This design was run with a modified .lib file in place of the original IHP SG13G2 PDK's. Gate delays, capacitances and power were changed (see the excerpt below), so these are not the results of the original IHP SG13G2. The PDK's .lef, .gds and wire RC files are unchanged.

<file path="config.mk">
export PLATFORM = ihp-sg13g2
export DESIGN_NAME = lemmings_array_splat
export DESIGN_NICKNAME = d
export VERILOG_FILES = /design/src/rtl/lemmings_array_splat.sv
export SDC_FILE = /design/constraint.sdc
export NUM_CORES = 1
export LEC_CHECK = 0
export ABC_AREA = 1
export ABC_CLOCK_PERIOD_IN_PS = 900
export BUFFER_PORTS_ARGS = -buffer_cell sg13g2_buf_2
export CAP_MARGIN = 15
export CORE_MARGIN = 25
export CORE_UTILIZATION = 42
export CTS_CLUSTER_SIZE = 6
export DETAILED_ROUTE_END_ITERATION = 12
export GPL_ROUTABILITY_DRIVEN = 0
export LIB_FILES = /design/modified/sg13g2_stdcell_typ_1p20V_25C.lib
export PLACE_DENSITY = 0.76
export SYNTH_ARGS = -nofsm -noshare
export SYNTH_HDL_FRONTEND = slang
export SYNTH_SLANG_ARGS = --single-unit
</file>
<file path="constraint.sdc">
create_clock -name clk -period 0.9 [get_ports clk]
set_input_delay 0.135 -clock clk [delete_from_list [all_inputs] [get_ports clk]]
set_output_delay 0.135 -clock clk [all_outputs]
set_load 0.02 [all_outputs]
</file>
<file path="src/rtl/lemmings_array_splat.sv">
// N independent lock-step Lemming FSMs (walk/fall/dig/splat) with a per-channel fall counter.
// Outputs are Moore decodes of registered state; alive_cnt is a combinational popcount of survivors.
module lemmings_array_splat #(
    parameter int N           = 4,
    parameter int SPLAT_LIMIT = 20,
    parameter int CNT_W       = 5,
    localparam int ACW        = $clog2(N + 1)
) (
    input  logic           clk,
    input  logic           areset,
    input  logic [N-1:0]   bump_left,
    input  logic [N-1:0]   bump_right,
    input  logic [N-1:0]   ground,
    input  logic [N-1:0]   dig,
    output logic [N-1:0]   walk_left,
    output logic [N-1:0]   walk_right,
    output logic [N-1:0]   aaah,
    output logic [N-1:0]   digging,
    output logic [N-1:0]   splat,
    output logic [ACW-1:0] alive_cnt
);

    generate
        if ((2 ** CNT_W) - 1 < SPLAT_LIMIT) begin : g_bad_cnt_w
            $error("CNT_W too narrow to hold SPLAT_LIMIT");
        end
    endgenerate

    localparam logic [2:0] ST_WL    = 3'd0;
    localparam logic [2:0] ST_WR    = 3'd1;
    localparam logic [2:0] ST_FALLL = 3'd2;
    localparam logic [2:0] ST_FALLR = 3'd3;
    localparam logic [2:0] ST_DIGL  = 3'd4;
    localparam logic [2:0] ST_DIGR  = 3'd5;
    localparam logic [2:0] ST_SPLAT = 3'd6;

    localparam logic [CNT_W-1:0] CNT_MAX = '1;
    localparam logic [CNT_W-1:0] CNT_LIM = CNT_W'(SPLAT_LIMIT);

    logic [2:0]       r_state      [N];
    logic [CNT_W-1:0] r_fall_cnt   [N];
    logic [2:0]       w_next_state [N];
    logic [CNT_W-1:0] w_next_cnt   [N];
    logic [ACW-1:0]   w_alive;

    always_ff @(posedge clk or posedge areset) begin
        if (areset) begin
            for (int i = 0; i < N; i++) begin
                r_state[i]    <= ST_WL;
                r_fall_cnt[i] <= '0;
            end
        end else begin
            for (int i = 0; i < N; i++) begin
                r_state[i]    <= w_next_state[i];
                r_fall_cnt[i] <= w_next_cnt[i];
            end
        end
    end

    always_comb begin
        for (int i = 0; i < N; i++) begin
            w_next_state[i] = ST_WL;
            w_next_cnt[i]   = '0;
            case (r_state[i])
                ST_WL: begin
                    if (!ground[i])         w_next_state[i] = ST_FALLL;
                    else if (dig[i])        w_next_state[i] = ST_DIGL;
                    else if (bump_left[i])  w_next_state[i] = ST_WR;
                    else                    w_next_state[i] = ST_WL;
                end
                ST_WR: begin
                    if (!ground[i])         w_next_state[i] = ST_FALLR;
                    else if (dig[i])        w_next_state[i] = ST_DIGR;
                    else if (bump_right[i]) w_next_state[i] = ST_WL;
                    else                    w_next_state[i] = ST_WR;
                end
                ST_DIGL: w_next_state[i] = ground[i] ? ST_DIGL : ST_FALLL;
                ST_DIGR: w_next_state[i] = ground[i] ? ST_DIGR : ST_FALLR;
                ST_FALLL, ST_FALLR: begin
                    // Counter holds completed fall cycles, so >= LIMIT means LIMIT+1 aaah cycles.
                    if (!ground[i])                      w_next_state[i] = r_state[i];
                    else if (r_fall_cnt[i] >= CNT_LIM)   w_next_state[i] = ST_SPLAT;
                    else if (r_state[i] == ST_FALLL)     w_next_state[i] = ST_WL;
                    else                                 w_next_state[i] = ST_WR;
                    w_next_cnt[i] = (r_fall_cnt[i] == CNT_MAX) ? CNT_MAX
                                                               : r_fall_cnt[i] + CNT_W'(1);
                end
                ST_SPLAT: w_next_state[i] = ST_SPLAT;
                default:  w_next_state[i] = ST_WL;
            endcase
        end
    end

    always_comb begin
        w_alive = ACW'(N);
        for (int i = 0; i < N; i++) begin
            walk_left[i]  = (r_state[i] == ST_WL);
            walk_right[i] = (r_state[i] == ST_WR);
            aaah[i]       = (r_state[i] == ST_FALLL) || (r_state[i] == ST_FALLR);
            digging[i]    = (r_state[i] == ST_DIGL) || (r_state[i] == ST_DIGR);
            splat[i]      = (r_state[i] == ST_SPLAT);
            if (r_state[i] == ST_SPLAT) w_alive = w_alive - ACW'(1);
        end
        alive_cnt = w_alive;
    end

endmodule

</file>
<file path="ihp-sg13g2_excerpts/config.mk">
# From ihp-sg13g2/config.mk (excerpt)
# The design's config.mk overrides what is set with ?=.
export DONT_USE_CELLS += \
sg13g2_lgcp_1 \
sg13g2_sighold \
sg13g2_slgcp_1 \
sg13g2_dfrbp_2
export CORE_MARGIN ?= 17.5
export PLACE_DENSITY ?= 0.65
export MIN_ROUTING_LAYER    ?= Metal2
export MAX_ROUTING_LAYER    ?= Metal5
</file>
<file path="ihp-sg13g2_excerpts/tech.lef">
# From ihp-sg13g2/lef/sg13g2_tech.lef (excerpt)
LAYER Metal2
  TYPE ROUTING ;
  DIRECTION VERTICAL ;
  PITCH 0.48 ;
  WIDTH 0.20 ;
END Metal2
LAYER Metal3
  TYPE ROUTING ;
  DIRECTION HORIZONTAL ;
  PITCH 0.42 ;
  WIDTH 0.20 ;
END Metal3
LAYER Metal4
  TYPE ROUTING ;
  DIRECTION VERTICAL ;
  PITCH 0.48 ;
  WIDTH 0.20 ;
END Metal4
LAYER Metal5
  TYPE ROUTING ;
  DIRECTION HORIZONTAL ;
  PITCH 0.42 ;
  WIDTH 0.20 ;
END Metal5
# From ihp-sg13g2/lef/sg13g2_stdcell.lef (excerpt)
SITE CoreSite
  CLASS CORE ;
  SIZE 0.48 BY 3.78 ;
END CoreSite
</file>
<file path="ihp-sg13g2_excerpts/setRC.tcl">
# From ihp-sg13g2/setRC.tcl (excerpt)
# kohm/um and pF/um, for estimates until the routed wires are extracted.
set_layer_rc -layer Metal2 -resistance 2.53519E-03 -capacitance 1.69121E-04
set_layer_rc -layer Metal3 -resistance 1.54329E-03 -capacitance 1.82832E-04
set_layer_rc -layer Metal4 -resistance 6.31424E-04 -capacitance 1.66454E-04
set_layer_rc -layer Metal5 -resistance 6.84051E-04 -capacitance 8.57431E-05
set_wire_rc -signal -resistance 2.07259E-03 -capacitance 1.73072E-04
set_wire_rc -clock -resistance 2.48603E-03 -capacitance 1.44812E-04
</file>
<file path="ihp-sg13g2_excerpts/modified/cells.lib">
/* modified .lib: these are not the original PDK's values */
/* Excerpt of the modified library that the flow read. Cells: for some kinds of gate, the type with
   the most instances after synthesis of run 1. It also covers part of the worst setup path after
   synthesis of run 1. Delay tables are given for some arcs of that path, cut to the rows and
   columns near its slews and loads. Where several tables fit an arc's edges, the slowest sets its
   delay; tables that set no delay on this path are left out. The other tables are samples, cut to
   their first index points. Everything else is left out. */
/* /design/modified/sg13g2_stdcell_typ_1p20V_25C.lib (modified) */
library (sg13g2_stdcell_typ_1p20V_25C) {
  delay_model : table_lookup;
  capacitive_load_unit (1,pf);
  leakage_power_unit : "1pW";
  time_unit : "1ns";
  voltage_unit : "1V";
  nom_voltage : 1.2;
  power_lut_template (POWER_7x7ds1) {
    variable_1 : input_transition_time;
    variable_2 : total_output_net_capacitance;
  }
  lu_table_template (TIMING_DELAY_7x7ds1) {
    variable_1 : input_net_transition;
    variable_2 : total_output_net_capacitance;
  }
  power_lut_template (passive_POWER_7x1ds1) {
    variable_1 : input_transition_time;
  }
  cell (sg13g2_a21oi_1) {
    area : 9.072;
    cell_leakage_power : 97.3055;
    pin (Y) {
      direction : "output";
      function : "!((A1*A2)+B1)";
      timing () {
        related_pin : "A1";
        timing_sense : negative_unate;
        timing_type : combinational;
        cell_rise (TIMING_DELAY_7x7ds1) {
          index_1 ("0.0186, 0.0966, 0.174");
          index_2 ("0.001, 0.0234");
          values ( \
            "0.0431574, 0.164407", \
            "0.066836, 0.194269", \
            "0.0797977, 0.219376" \
          );
        }
      }
      internal_power () {
        related_pin : "B1";
        rise_power (POWER_7x7ds1) {
          index_1 ("0.0186, 0.0966");
          index_2 ("0.001, 0.0234");
          values ( \
            "0.00205045, 0.00245955", \
            "0.0019961, 0.00223201" \
          );
        }
      }
    }
    pin (A1) {
      direction : "input";
      capacitance : 0.00265225;
    }
    pin (A2) {
      direction : "input";
      capacitance : 0.00268355;
    }
    pin (B1) {
      direction : "input";
      capacitance : 0.0025329;
    }
  }
  cell (sg13g2_and2_1) {
    area : 9.072;
    cell_leakage_power : 138.986;
    pin (X) {
      direction : "output";
      function : "(A*B)";
      timing () {
        related_pin : "A";
        timing_sense : positive_unate;
        timing_type : combinational;
        cell_rise (TIMING_DELAY_7x7ds1) {
          index_1 ("0.0186, 0.0966");
          index_2 ("0.001, 0.0234, 0.039");
          values ( \
            "0.078894, 0.160748, 0.212754", \
            "0.1172, 0.200212, 0.252128" \
          );
        }
      }
    }
    pin (A) {
      direction : "input";
      capacitance : 0.00246628;
    }
    pin (B) {
      direction : "input";
      capacitance : 0.00246004;
    }
  }
  cell (sg13g2_dfrbpq_1) {
    area : 48.9888;
    cell_leakage_power : 377.782;
    pin (Q) {
      direction : "output";
      function : "IQ";
      timing () {
        related_pin : "CLK";
        timing_sense : non_unate;
        timing_type : rising_edge;
        cell_rise (TIMING_DELAY_7x7ds1) {
          index_1 ("0.0186, 0.0966");
          index_2 ("0.001, 0.0234, 0.039");
          values ( \
            "0.154749, 0.21934, 0.262223", \
            "0.191944, 0.257105, 0.300103" \
          );
        }
      }
    }
    pin (CLK) {
      direction : "input";
      capacitance : 0.00240962;
      internal_power () {
        rise_power (passive_POWER_7x1ds1) {
          index_1 ("0.0186, 0.0966, 0.174");
          values ( \
            "0.00651761, 0.00628969, 0.00630527" \
          );
        }
      }
    }
    pin (D) {
      direction : "input";
      capacitance : 0.00123507;
    }
    pin (RESET_B) {
      direction : "input";
      capacitance : 0.00442539;
    }
    ff (IQ,IQN) {
      clear : "RESET_B'";
      clocked_on : "CLK";
      next_state : "D";
    }
  }
  cell (sg13g2_inv_1) {
    area : 5.4432;
    cell_leakage_power : 37.1719;
    pin (Y) {
      direction : "output";
      function : "!(A)";
    }
    pin (A) {
      direction : "input";
      capacitance : 0.00226529;
    }
  }
  cell (sg13g2_inv_8) {
    area : 18.144;
    pin (Y) {
      direction : "output";
      function : "!(A)";
      timing () {
        related_pin : "A";
        timing_sense : negative_unate;
        timing_type : combinational;
        cell_fall (TIMING_DELAY_7x7ds1) {
          index_1 ("0.0186, 0.0966, 0.174");
          index_2 ("0.001, 0.1872");
          values ( \
            "0.0200807, 0.0911161", \
            "0.0391668, 0.148536", \
            "0.0487868, 0.191308" \
          );
        }
      }
    }
    pin (A) {
      direction : "input";
      capacitance : 0.0177361;
    }
  }
  cell (sg13g2_nand2_1) {
    area : 7.2576;
    cell_leakage_power : 37.373;
    pin (Y) {
      direction : "output";
      function : "!(A*B)";
      timing () {
        related_pin : "A";
        timing_sense : negative_unate;
        timing_type : combinational;
        cell_rise (TIMING_DELAY_7x7ds1) {
          index_1 ("0.0186, 0.0966");
          index_2 ("0.001, 0.0234, 0.039");
          values ( \
            "0.0322596, 0.123342, 0.184736", \
            "0.062062, 0.183908, 0.247493" \
          );
        }
      }
    }
    pin (A) {
      direction : "input";
      capacitance : 0.00239532;
    }
    pin (B) {
      direction : "input";
      capacitance : 0.00247184;
    }
  }
  cell (sg13g2_nor2_1) {
    area : 7.2576;
    cell_leakage_power : 49.7541;
    pin (Y) {
      direction : "output";
      function : "!(A+B)";
      internal_power () {
        related_pin : "B";
        rise_power (POWER_7x7ds1) {
          index_1 ("0.0186, 0.0966");
          index_2 ("0.001, 0.0234");
          values ( \
            "0.00208262, 0.00247215", \
            "0.00200484, 0.002236" \
          );
        }
      }
    }
    pin (A) {
      direction : "input";
      capacitance : 0.00285824;
    }
    pin (B) {
      direction : "input";
      capacitance : 0.00274392;
    }
  }
  cell (sg13g2_nor2b_1) {
    area : 9.072;
    pin (Y) {
      direction : "output";
      function : "!(A+!B_N)";
      timing () {
        related_pin : "A";
        timing_sense : negative_unate;
        timing_type : combinational;
        cell_fall (TIMING_DELAY_7x7ds1) {
          index_1 ("0.0186, 0.0966");
          index_2 ("0.001, 0.0234, 0.039");
          values ( \
            "0.0174919, 0.05897, 0.0865688", \
            "0.0344634, 0.0958304, 0.125826" \
          );
        }
      }
    }
    pin (A) {
      direction : "input";
      capacitance : 0.00274807;
    }
    pin (B_N) {
      direction : "input";
      capacitance : 0.00212997;
    }
  }
  cell (sg13g2_nor3_2) {
    area : 16.3296;
    pin (Y) {
      direction : "output";
      function : "!(A+B+C)";
      timing () {
        related_pin : "B";
        timing_sense : negative_unate;
        timing_type : combinational;
        cell_rise (TIMING_DELAY_7x7ds1) {
          index_1 ("0.0186, 0.0966, 0.174");
          index_2 ("0.001, 0.0468");
          values ( \
            "0.051758, 0.215516", \
            "0.0713949, 0.23879", \
            "0.083044, 0.25974" \
          );
        }
      }
    }
    pin (A) {
      direction : "input";
      capacitance : 0.00541411;
    }
    pin (B) {
      direction : "input";
      capacitance : 0.00540669;
    }
    pin (C) {
      direction : "input";
      capacitance : 0.00523754;
    }
  }
  cell (sg13g2_o21ai_1) {
    area : 9.072;
    cell_leakage_power : 91.1808;
    pin (Y) {
      direction : "output";
      function : "!((A1+A2)*B1)";
      timing () {
        related_pin : "A1";
        timing_sense : negative_unate;
        timing_type : combinational;
        cell_rise (TIMING_DELAY_7x7ds1) {
          index_1 ("0.0186, 0.0966");
          index_2 ("0.001, 0.0234, 0.039");
          values ( \
            "0.0862255, 0.288479, 0.426969", \
            "0.122999, 0.330281, 0.469137" \
          );
        }
      }
    }
    pin (A1) {
      direction : "input";
      capacitance : 0.00397843;
    }
    pin (A2) {
      direction : "input";
      capacitance : 0.00394191;
    }
    pin (B1) {
      direction : "input";
      capacitance : 0.00378736;
    }
  }
  cell (sg13g2_xnor2_1) {
    area : 14.5152;
    cell_leakage_power : 130.494;
    pin (Y) {
      direction : "output";
      function : "!(A^B)";
      timing () {
        related_pin : "A";
        timing_sense : positive_unate;
        timing_type : combinational;
        when : "B";
        cell_rise (TIMING_DELAY_7x7ds1) {
          index_1 ("0.174, 0.3294, 0.6408");
          index_2 ("0.001, 0.0234");
          values ( \
            "0.108841, 0.169806", \
            "0.135493, 0.198383", \
            "0.172319, 0.241355" \
          );
        }
      }
      timing () {
        related_pin : "B";
        timing_sense : non_unate;
        timing_type : combinational;
        cell_rise (TIMING_DELAY_7x7ds1) {
          index_1 ("0.0186, 0.0966");
          index_2 ("0.001, 0.0234");
          values ( \
            "0.0410118, 0.156783", \
            "0.065632, 0.188114" \
          );
        }
      }
    }
    pin (A) {
      direction : "input";
      capacitance : 0.00427256;
    }
    pin (B) {
      direction : "input";
      capacitance : 0.00386712;
    }
  }
}
</file>
The following results are with the modified .lib, not the original.
The excerpt's cells in the synthesized netlist of run 1
Instances and area: nor2_1 (number 38, total area 275.8 µm²); inv_1 (number 38, total area 206.8 µm²); dfrbpq_1 (number 32, total area 1567.6 µm²); a21oi_1 (number 27, total area 244.9 µm²); xnor2_1 (number 11, total area 159.7 µm²); o21ai_1 (number 11, total area 99.8 µm²); nand2_1 (number 9, total area 65.3 µm²); nor2b_1 (number 7, total area 63.5 µm²); nor3_2 (number 4, total area 65.3 µm²); inv_8 (number 1, total area 18.1 µm²); and2_1 (number 1, total area 9.1 µm²); other types (10) (number 44, total area 418.9 µm²); all cells (number 223, total area 3195.0 µm²).

Slew, load and delay along the worst setup path after synthesis of run 1
No wires, ideal clock.

Path kind: flip-flop to output port. Clock arrival at the launching flip-flop: 0.0000 ns.

Arcs: dfrbpq_1 (pins CLK -> Q, edge in and out rise -> rise, input transition 0.0000 ns, load capacitance 0.0322 pF, cell delay 0.2345 ns, arrival at the output 0.2345 ns); inv_8 (pins A -> Y, edge in and out rise -> fall, input transition 0.1370 ns, load capacitance 0.0104 pF, cell delay 0.0506 ns, arrival at the output 0.2851 ns); nor3_2 (pins C -> Y, edge in and out fall -> rise, input transition 0.0356 ns, load capacitance 0.0364 pF, cell delay 0.1702 ns, arrival at the output 0.4554 ns); xnor2_1 (pins A -> Y, edge in and out rise -> rise, input transition 0.2075 ns, load capacitance 0.0028 pF, cell delay 0.1196 ns, arrival at the output 0.5749 ns); nor2b_1 (pins A -> Y, edge in and out rise -> fall, input transition 0.0733 ns, load capacitance 0.0083 pF, cell delay 0.0474 ns, arrival at the output 0.6224 ns); nor3_2 (pins B -> Y, edge in and out fall -> rise, input transition 0.0342 ns, load capacitance 0.0039 pF, cell delay 0.0660 ns, arrival at the output 0.6884 ns); xnor2_1 (pins B -> Y, edge in and out rise -> rise, input transition 0.0508 ns, load capacitance 0.0200 pF, cell delay 0.1517 ns, arrival at the output 0.8401 ns).

Data arrival time: 0.8401 ns. Data required time: 0.7650 ns. Setup slack: -0.0751 ns.

The following results are with the modified .lib, not the original.
==> run metrics, run 1 <==
drc violations 0; height of the chip 137 um; Hold Buf Count CTS 0; critical path capture point type primary output; Hold Crit Class in2reg; Max clock buf depth 2; Clock Pin Slew Worst Setup and Hold Paths 0.04 ns; Mapped Area 0.00320 mm^2; Die Wd 137 um; status finished, violations left; Slew @ Worst Pin 0.163 ns; CTS tree done; Row Count 22; pins over their fanout limit 0; post-synth cell types 21; Setup WS pre-CTS -0.0302 ns; CTS H-tree depth 3; setup violators final 17; Vias/cell 5.27; post-route ant nets 0; synthesized flop and latch total 32; Worst Path Max Fanout 5; Tmin final 1.22 ns; Final Cell Area 0.00470 mm^2; area of the multi-input gates 0.00143 mm^2; largest net degree at the start of global routing 9; max incr delay on CP 0.21 ns; ratio of cells with drive above 1 in the final layout 36.6%; Die Area 0.0188 mm^2; Layout area overhead 47.2%; largest vdd supply drop 5270 uV; cell taking the most area after synthesis dfrbpq_1; Top FF cell, synth dfrbpq_1; CP Class reg2out; clk root buf buf_4; Worst Skew 0.00525 ns; internal power 2780 uW; critical path's slowest cell dfrbpq_2; setup TNS -1.47 ns; Post-Syn Instances 223; warnings from Yosys 1; Leak 0.134 uW; Data arrival, critical path 1.09 ns; post-synthesis sequential area ratio 49.1%; Avg Synthesized Cell Area 14.3 um^2; Placed Area 0.00380 mm^2; Final Cycle Share 136%; routed vias 1,729; CP required 0.76 ns; Sequential Power Share 36.5%; CP Launch Type flop; hpwl dp 4930 um; Max Fclk 817 MHz; antenna violations before repair 0; setup slack after layout -0.323 ns; Routed WL 7120 um; Post-Syn Nets 241; routed len/inst 21.7 um; Synth area leaders dfrbpq_1, nor2_1, a21oi_1, nor3_1, inv_1; Rel. slew slack 93.5%; synth cell count leaders inv_1, nor2_1, dfrbpq_1, a21oi_1, nor3_1; Antenna Cells 0; TritonRoute pass-1 iters 4; final slew viol count 0; Clock Sinks 32; Yosys top cell area share 49.1%; global-route usage over all layers 4.89%; core box area 0.00719 mm^2; pwr/cell area 870 mW/mm^2; combinational share of power 45.8%; R2R cell count 8; Initial Util 44.5%; clock share of power 17.7%; worst-path cell chain inv_8 -> nor3_2 -> buf_1 -> nor3_2 -> a21o_1 -> xnor2_1 -> buf_2; Skew-Pair Late Insertion Delay 0.24 ns; failing checks negative setup slack; PortBufs 40; vias in the first global route 1,746; Tapcells 0; Register Area 0.00158 mm^2; endpoints failing hold 0; Ports 41; Remaining Overflow, GRT 0; total power 4090 uW; first-pass GRT wire length 10,500 um; Layout fillers 348; NetSw 1310 uW; cell mode on critical path nor3_2; Switching Fraction 32.0%; Max Cap Violations 0; hold depth 2; number of nets in the layout 342; setup repair after global routing missed its margin true; CTS Buf Count 9; DR iter-0 viols 111
-- per-layer routing --
layer   vias up  GRT usage, %  wire length [um]
Metal1      951             -                 -
Metal2      738          13.1              4210
Metal3       40          7.06              2680
Metal4        0         0.142               223
Metal5        -             0                 0
-- sequential cells by signal, indices dropped and copies added (netlist names) --
register and count:
r_fall_cnt 20, r_state 12
-- layout by cell type, fill, tap and decap left out, types with 2 or more instances in the layout --
master | netlist | routed
inv_8 | 1 | 2
buf_2 | 0 | 33
nor2b_1 | 7 | 7
nor3_2 | 4 | 12
o21ai_1 | 11 | 11
inv_2 | 4 | 8
buf_4 | 0 | 11
a22oi_1 | 5 | 5
buf_8 | 0 | 28
inv_1 | 38 | 29
nor3_1 | 23 | 15
nand2_1 | 9 | 8
xnor2_1 | 11 | 11
buf_1 | 0 | 33
nand2_2 | 1 | 2
dfrbpq_1 | 32 | 24
a21oi_1 | 27 | 26
nor2_2 | 1 | 8
inv_4 | 3 | 7
nor2_1 | 38 | 31
nand3_1 | 4 | 4
dfrbpq_2 | 0 | 8
-- metrics by stage --
stage / util [%] / hold slack [ns] / std cells
final: 65.5 / 0.0812 / 328
after global routing: 65.5 / 0.0741 / 328
after CTS: 60.0 / 0.0673 / 317
after detailed placement: 52.9 / 0.271 / 294
after global placement: 52.9 / 0.265 / 294
after floorplan: - / 0.229 / 223
-- worst max-delay path, delay by kind of cell (launching register included) --
| family | cells | cell delay (ns) |
|---|---|---|
| and+or+nand+nor | 2 | 0.18 |
| buffers and inverters | 3 | 0.29 |
| DFF | 1 | 0.21 |
| AOI/OAI and AO/OA | 1 | 0.10 |
| xor gates and xnor gates | 1 | 0.08 |
-- area by class of cell --
class                   instances  area share [%]
clock buffers                  15            3.70
inverters                      46            6.98
multi-input cells             145            30.5
flip-flops and latches         32            33.6
repair buffers                 90            25.2
-- final timing paths --
path	start	endpoint	slack (ns)
hold / removal	ground[1]	r_state[7]	0.08
hold reg to reg	r_fall_cnt[5]	r_fall_cnt[5]	0.28
min in group asynchronous	areset	r_state[1]	0.17
max in group asynchronous	areset	r_fall_cnt[8]	0.42
setup / recovery	r_state[7]	alive_cnt[1]	-0.32
setup reg to reg	r_state[1]	r_state[2]	-0.02
-- kinds of logic after synthesis --
kind of cell	count (synthesis)	synth area share (%)
and+or+nand+nor	89	23.6
buffers and inverters	46	8.97
AOI/OAI and AO/OA	44	12.9
DFF	32	49.1
xor gates and xnor gates	12	5.45
-- what timing repair did --
item | 4_1_cts | 5_1_grt
resized for setup | 41 | 45
setup buffers | 11 | 12
pin swaps | 10 | 15
endpoints found under the hold margin | 0 | 0
setup endpoints to repair | 21 | 32
-- power groups by stage --
stage	logic [uW]	registers (uW)	clock network (uW)
3_5_place_dp	1140	1480	0
2_1_floorplan	649	1500	0
6_report	1870	1490	726
4_1_cts	1480	1480	741
3_3_place_gp	1120	1480	0
5_1_grt	2030	1510	802
Power figures use the tool's default switching activity.
==> run 2: changes to the inputs <==
Settings changed: GPL_ROUTABILITY_DRIVEN 0 to not set, PLACE_DENSITY 0.76 to 0.67.
The following results are with the modified .lib, not the original.
==> run 2 against run 1 <==
  * Total power is 0.88% higher
  * Highest routed layer is now Metal5
  * Register-to-register slack improved by 0.02 ns
  * First-iteration DRC count decreased by 32%
  * Sequential share of layout area is 0.40 points lower
  * The run still ends with negative setup slack unresolved
  * Sequential cell count is the same
  * Worst hold slack lost 0.0065 ns
==> run metrics, run 2 (synthesized netlist as in run 1, its figures left out) <==
status finished, violations left (unchanged); failing checks negative setup slack (unchanged); Die Wd 137 um (unchanged); Worst Skew 0.00427 ns (was 0.00525 ns); ratio of cells with drive above 1 in the final layout 36.4% (was 36.6%); max incr delay on CP 0.21 ns (about the same); Leak 0.131 uW (was 0.134 uW); Biggest register r_fall_cnt (unchanged); Fin Hold WS 0.0747 ns (was 0.0812 ns); pwr/cell area 864 mW/mm^2 (was 870 mW/mm^2); CTS tree done (unchanged); routed len/inst 21.3 um (was 21.7 um); Data arrival, critical path 1.09 ns (about the same); Layout fillers 358 (was 348); number of nets in the layout 340 (was 342); vias in the first global route 1,710 (was 1,746); endpoints failing hold 0 (unchanged); drc violations 0 (unchanged); Crit path max-delay family simple AND/OR/NAND/NOR gates (was buffers and inverters); core box area 0.00719 mm^2 (unchanged); Final Cycle Share 136% (about the same); max reg flops 20 (unchanged); setup repair after global routing missed its margin true (unchanged); CP required 0.76 ns (about the same); Antenna Cells 0 (unchanged); hpwl dp 4850 um (was 4930 um); Hold Path Sink r_state[7] (unchanged); Hold Crit Class in2reg (unchanged); pins over their fanout limit 0 (unchanged); Tapcells 0 (unchanged); critical path capture point type primary output (unchanged); antenna violations before repair 0 (unchanged); Layout area overhead 49.5% (was 47.2%); clk root buf buf_4 (unchanged); routed vias 1,771 (was 1,729); CP Class reg2out (unchanged); Worst Path Max Fanout 5 (unchanged); worst-path cell chain inv_4 -> nor3_2 -> xor2_1 -> nor2_1 -> nor3_2 -> xnor2_1 -> buf_2 (was inv_8 -> nor3_2 -> buf_1 -> nor3_2 -> a21o_1 -> xnor2_1 -> buf_2); setup slack after layout -0.322 ns (was -0.323 ns); DR iter-0 viols 75 (was 111); global-route usage over all layers 4.82% (was 4.89%); first-pass GRT wire length 10,300 um (was 10,500 um); Max clock buf depth 2 (unchanged); Max Fclk 818 MHz (was 817 MHz); Hold Buf Count CTS 0 (unchanged); final slew viol count 0 (unchanged); R2R cell count 7 (was 8); Inst Count DP 292 (was 294); Die Area 0.0188 mm^2 (unchanged); Rel. slew slack 93.1% (was 93.5%); FF-to-FF setup slack 0 ns (was -0.02 ns); CP startpoint r_state[8] (was r_state[7]); Routed WL 6980 um (was 7120 um); post-route ant nets 0 (unchanged); CTS H-tree depth 3 (unchanged); r2r startpoint r_state[10] (was r_state[1]); Final GP Congestion 0.533; most frequent cells in the layout nor2_1, buf_1, inv_1, buf_8, buf_2 (was buf_1, buf_2, nor2_1); Vias/cell 5.42 (was 5.27); Slew @ Worst Pin 0.173 ns (was 0.163 ns); TritonRoute pass-1 iters 5 (was 4); reg-to-reg endpoint r_state[10] (was r_state[2]); hold depth 2 (unchanged); Skew-Pair Late Insertion Delay 0.24 ns (about the same); biggest registers after layout r_fall_cnt (20), r_state (12) (unchanged); Hold Path Origin ground[1] (unchanged); setup violators final 14 (was 17); critical path's slowest cell dfrbpq_2 (unchanged); cell mode on critical path nor3_2 (unchanged); Ports 41 (unchanged); Initial Util 44.5% (unchanged); Tmin final 1.22 ns (about the same); CTS Buf Count 9 (unchanged); Non-Filler Instances 327 (was 328); Remaining Overflow, GRT 0 (unchanged); critical path buffer and inverter count 2 (was 3); Max Cap Violations 0 (unchanged); PortBufs 40 (unchanged); CP Launch Type flop (unchanged); Row Count 22 (unchanged); largest net degree at the start of global routing 9 (unchanged); Clock Pin Slew Worst Setup and Hold Paths 0.04 ns (about the same); height of the chip 137 um (unchanged); largest vdd supply drop 5850 uV (was 5270 uV); Clock Sinks 32 (unchanged); Setup WS pre-CTS -0.0482 ns (was -0.0302 ns)
-- run 2: final cells by class --
type	count	area [um^2]	share of cell area, %
Clock buffer	16	181	3.80
Inverter	46	319	6.69
Multi-Input combinational cell	145	1440	30.1
Timing Repair Buffer	88	1250	26.2
Sequential cell	32	1590	33.2
-- run 2: where the power goes --
part / total, uW / switching (uW) / internal, uW
sequential: 1520 / 140 / 1380
combinational: 1860 / 831 / 1030
clock: 750 / 322 / 429
total: 4130 / 1290 / 2830
-- run 2: worst max-delay path by stage --
stage,depth (start not counted),endpoint,slack [ns]
after floorplan,6,alive_cnt[1],-0.04
after global placement,7,alive_cnt[1],-0.003
after detailed placement,7,alive_cnt[1],-0.05
after CTS,7,alive_cnt[1],-0.31
after global routing,7,alive_cnt[1],-0.43
final,7,alive_cnt[1],-0.32
-- run 2: per-layer routing --
metal   vias up  wire length (um)  global-route usage, %
Metal1      945                 -                      -
Metal5        -                 3                      0
Metal4        3               160                      0
Metal2      788              3870                   11.7
Metal3       35              2950                   8.01
-- run 2: timing repair --
action,4_1_cts,5_1_grt
pin swaps,5,13
setup buffers,6,20
gates resized for setup,38,56
cloned,0,0
endpoints found under the setup margin,20,35
-- run 2: per-stage QoR --
step	power, uW	setup TNS, ns	util, %	area, um^2
4_1_cts	3660	-1.54	59.1	4250
3_5_place_dp	2600	-0.0811	52.7	3780
5_1_grt	4400	-3.28	66.5	4780
3_3_place_gp	2590	-0.00281	52.7	3780
6_report	4130	-1.72	66.5	4780
2_1_floorplan	2150	-0.0753	-	3210
==> run 3: changes to the inputs <==
Settings changed: ABC_AREA 1 to not set, GPL_TIMING_DRIVEN set to 1.
The following results are with the modified .lib, not the original.
==> run 3 against run 2 <==
  * The flow still finishes with violations (negative setup slack)
  * Area after synthesis rose by 6.2%
  * Register-to-register slack got worse by 0.03 ns
  * Maximum frequency rose by 0.51%
==> run metrics, run 3 <==
Clock Sinks 32 (unchanged); routed length on Metal2 4540 um (was 3870 um); first-pass GRT wire length 11,600 um (was 10,300 um); Rel. slew slack 91.5% (was 93.1%); largest net degree at the start of global routing 9 (unchanged); clk root buf buf_4 (unchanged); Inst Count DP 299 (was 292); Final Cycle Share 135% (was 136%); Yosys top cell area share 46.2% (was 49.1%); PortBufs 40 (unchanged); post-synthesis sequential area ratio 46.2% (was 49.1%); Ports 41 (unchanged); CP required 0.76 ns (about the same); Die Area 0.0196 mm^2 (was 0.0188 mm^2); Slew @ Worst Pin 0.213 ns (was 0.173 ns); synth cell count leaders dfrbpq_1, a21oi_1, o21ai_1, inv_1, nand3_1 (was inv_1, nor2_1, dfrbpq_1, a21oi_1, nor3_1); warnings from Yosys 1 (unchanged); CTS tree done (unchanged); Max Fclk 822 MHz (was 818 MHz); DR iter-0 viols 109 (was 75); Avg Synthesized Cell Area 15.4 um^2 (was 14.3 um^2); commonest non-fill, non-tap cell in the layout buf_1; Row Count 23 (was 22); setup slack after layout -0.316 ns (was -0.322 ns); Leak 0.145 uW (was 0.131 uW); Clock Pin Slew Worst Setup and Hold Paths 0.04 ns (about the same); Vias/cell 5.32 (was 5.42); Non-Filler Instances 346 (was 327); DR WL Metal4 210 um (was 160 um); setup repair after global routing missed its margin true (unchanged); TritonRoute pass-1 iters 4 (was 5); ratio of cells with drive above 1 in the final layout 35.8% (was 36.4%); Data arrival, critical path 1.08 ns (was 1.09 ns); cell taking the most area after synthesis dfrbpq_1 (unchanged); routed vias 1,840 (was 1,771); Skew-Pair Late Insertion Delay 0.24 ns (about the same); Die Wd 140 um (was 137 um); biggest registers after layout r_fall_cnt (20), r_state (12) (unchanged); Max Cap Violations 0 (unchanged); Synth area leaders dfrbpq_1, a21oi_1, o21ai_1, nand3_1, nor3_1 (was dfrbpq_1, nor2_1, a21oi_1, nor3_1, inv_1); Antenna Cells 0 (unchanged); Mapped Area 0.00339 mm^2 (was 0.00320 mm^2); Max clock buf depth 2 (unchanged); R2R cell count 7 (unchanged); hpwl dp 5180 um (was 4850 um); CTS H-tree depth 3 (unchanged); synthesized flop and latch total 32 (unchanged); height of the chip 140 um (was 137 um); Metal3 wire length 2800 um (was 2950 um); Top FF cell, synth dfrbpq_1 (unchanged); hold depth 3 (was 2); Tapcells 0 (unchanged); max reg flops 20 (unchanged); CP Class reg2out (unchanged); antenna violations before repair 0 (unchanged); number of nets in the layout 359 (was 340); Biggest register r_fall_cnt (unchanged); CP Launch Type flop (unchanged); Post-Syn Instances 221 (was 223); Placed Area 0.00390 mm^2 (was 0.00378 mm^2); post-synth cell types 28 (was 21); Hold Crit Class in2reg (unchanged); global-route usage over all layers 5.22% (was 4.82%); failing checks negative setup slack (unchanged); post-route ant nets 0 (unchanged); drc violations 0 (unchanged); Remaining Overflow, GRT 0 (unchanged); largest vdd supply drop 16,600 uV (was 5850 uV); routed len/inst 21.8 um (was 21.3 um); final slew viol count 0 (unchanged); Routed WL 7540 um (was 6980 um); Final GP Congestion 0.495 (was 0.533); status finished, violations left (unchanged); endpoints failing hold 0 (unchanged); most frequent cells in the layout buf_1, buf_2, buf_8 (was nor2_1, buf_1, inv_1, buf_8, buf_2); Post-Syn Nets 239 (was 241); Layout area overhead 47.8% (was 49.5%); fin util 64.7% (was 66.5%); vias in the first global route 1,848 (was 1,710); critical path capture point type primary output (unchanged); setup violators final 23 (was 14); Initial Util 43.7% (was 44.5%); Worst Skew 0.0100 ns (was 0.00427 ns); CTS Buf Count 9 (unchanged); Final Cell Area 0.00502 mm^2 (was 0.00478 mm^2); Tmin final 1.22 ns (about the same); pins over their fanout limit 0 (unchanged); pwr/cell area 1060 mW/mm^2 (was 864 mW/mm^2); count leader, synth dfrbpq_1; core box area 0.00776 mm^2 (was 0.00719 mm^2); Worst Path Max Fanout 4 (was 5)
==> run 3: power by group <==
| part | internal [uW] | total [uW] | switching [uW] |
|---|---|---|---|
| clock | 429 | 737 | 308 |
| sequential | 1460 | 1600 | 145 |
| combinational | 1650 | 2960 | 1300 |
==> run 3: through the flow <==
step           hold WS (ns)  total power (uW)  worst slack [ns]  TNS (ns)
5_1_grt               0.132              5670            -0.391     -3.83
4_1_cts               0.130              4990            -0.314     -3.22
3_3_place_gp          0.272              3290           -0.0478   -0.0916
6_report              0.139              5300            -0.316     -1.79
2_1_floorplan         0.255              2810            -0.108    -0.120
3_5_place_dp          0.272              3300           -0.0611    -0.112
==> run 3: final cells by class <==
class,count,area (um^2)
Clock buffer,16,181
Inverter,27,172
Multi-Input combinational cell,151,1540
Timing Repair Buffer,120,1540
Fill cell,411,2740
Sequential cell,32,1580
==> run 3: per-layer routing <==
| metal | track usage (%) | share of wire (%) |
|---|---|---|
| Metal4 | 0 | 2.8 |
| Metal3 | 7.68 | 37 |
| Metal2 | 13.9 | 60 |
| Metal5 | 0 | 0 |
==> run 3: worst paths after layout <==
| path | startpoint | endpoint | slack, ns |
|---|---|---|---|
| min | ground[2] | r_state[4] | 0.14 |
| min in group asynchronous | areset | r_fall_cnt[4] | 0.16 |
| max reg2reg | r_state[5] | r_state[3] | -0.03 |
| max | r_state[0] | alive_cnt[1] | -0.32 |
| max in group asynchronous | areset | r_fall_cnt[3] | 0.41 |
| min reg2reg | r_fall_cnt[5] | r_fall_cnt[5] | 0.28 |
==> run 3: cells by family after synthesis <==
| logic type | Yosys count | share of synthesized area (%) |
|---|---|---|
| buffers and inverters | 38 | 11.6 |
| DFF | 32 | 46.2 |
| and+or+nand+nor | 86 | 23.8 |
| AOI/OAI and AO/OA | 62 | 17.2 |
| xor gates and xnor gates | 3 | 1.28 |
==> run 3: timing repair <==
item                                    CTS  global route
setup buffers                            30            16
gates resized for setup                  70            42
pin swaps                                10            15
endpoints found under the setup margin   23            45
hold buffers                              0             0
==> run 3: worst max-delay path, stage by stage, from the launching register on <==
cell,delay (ns)
dfrbpq_1,0.18
nand3b_1,0.13
buf_1,0.11
a21oi_2,0.05
or2_1,0.13
a221oi_1,0.11
buf_2,0.15
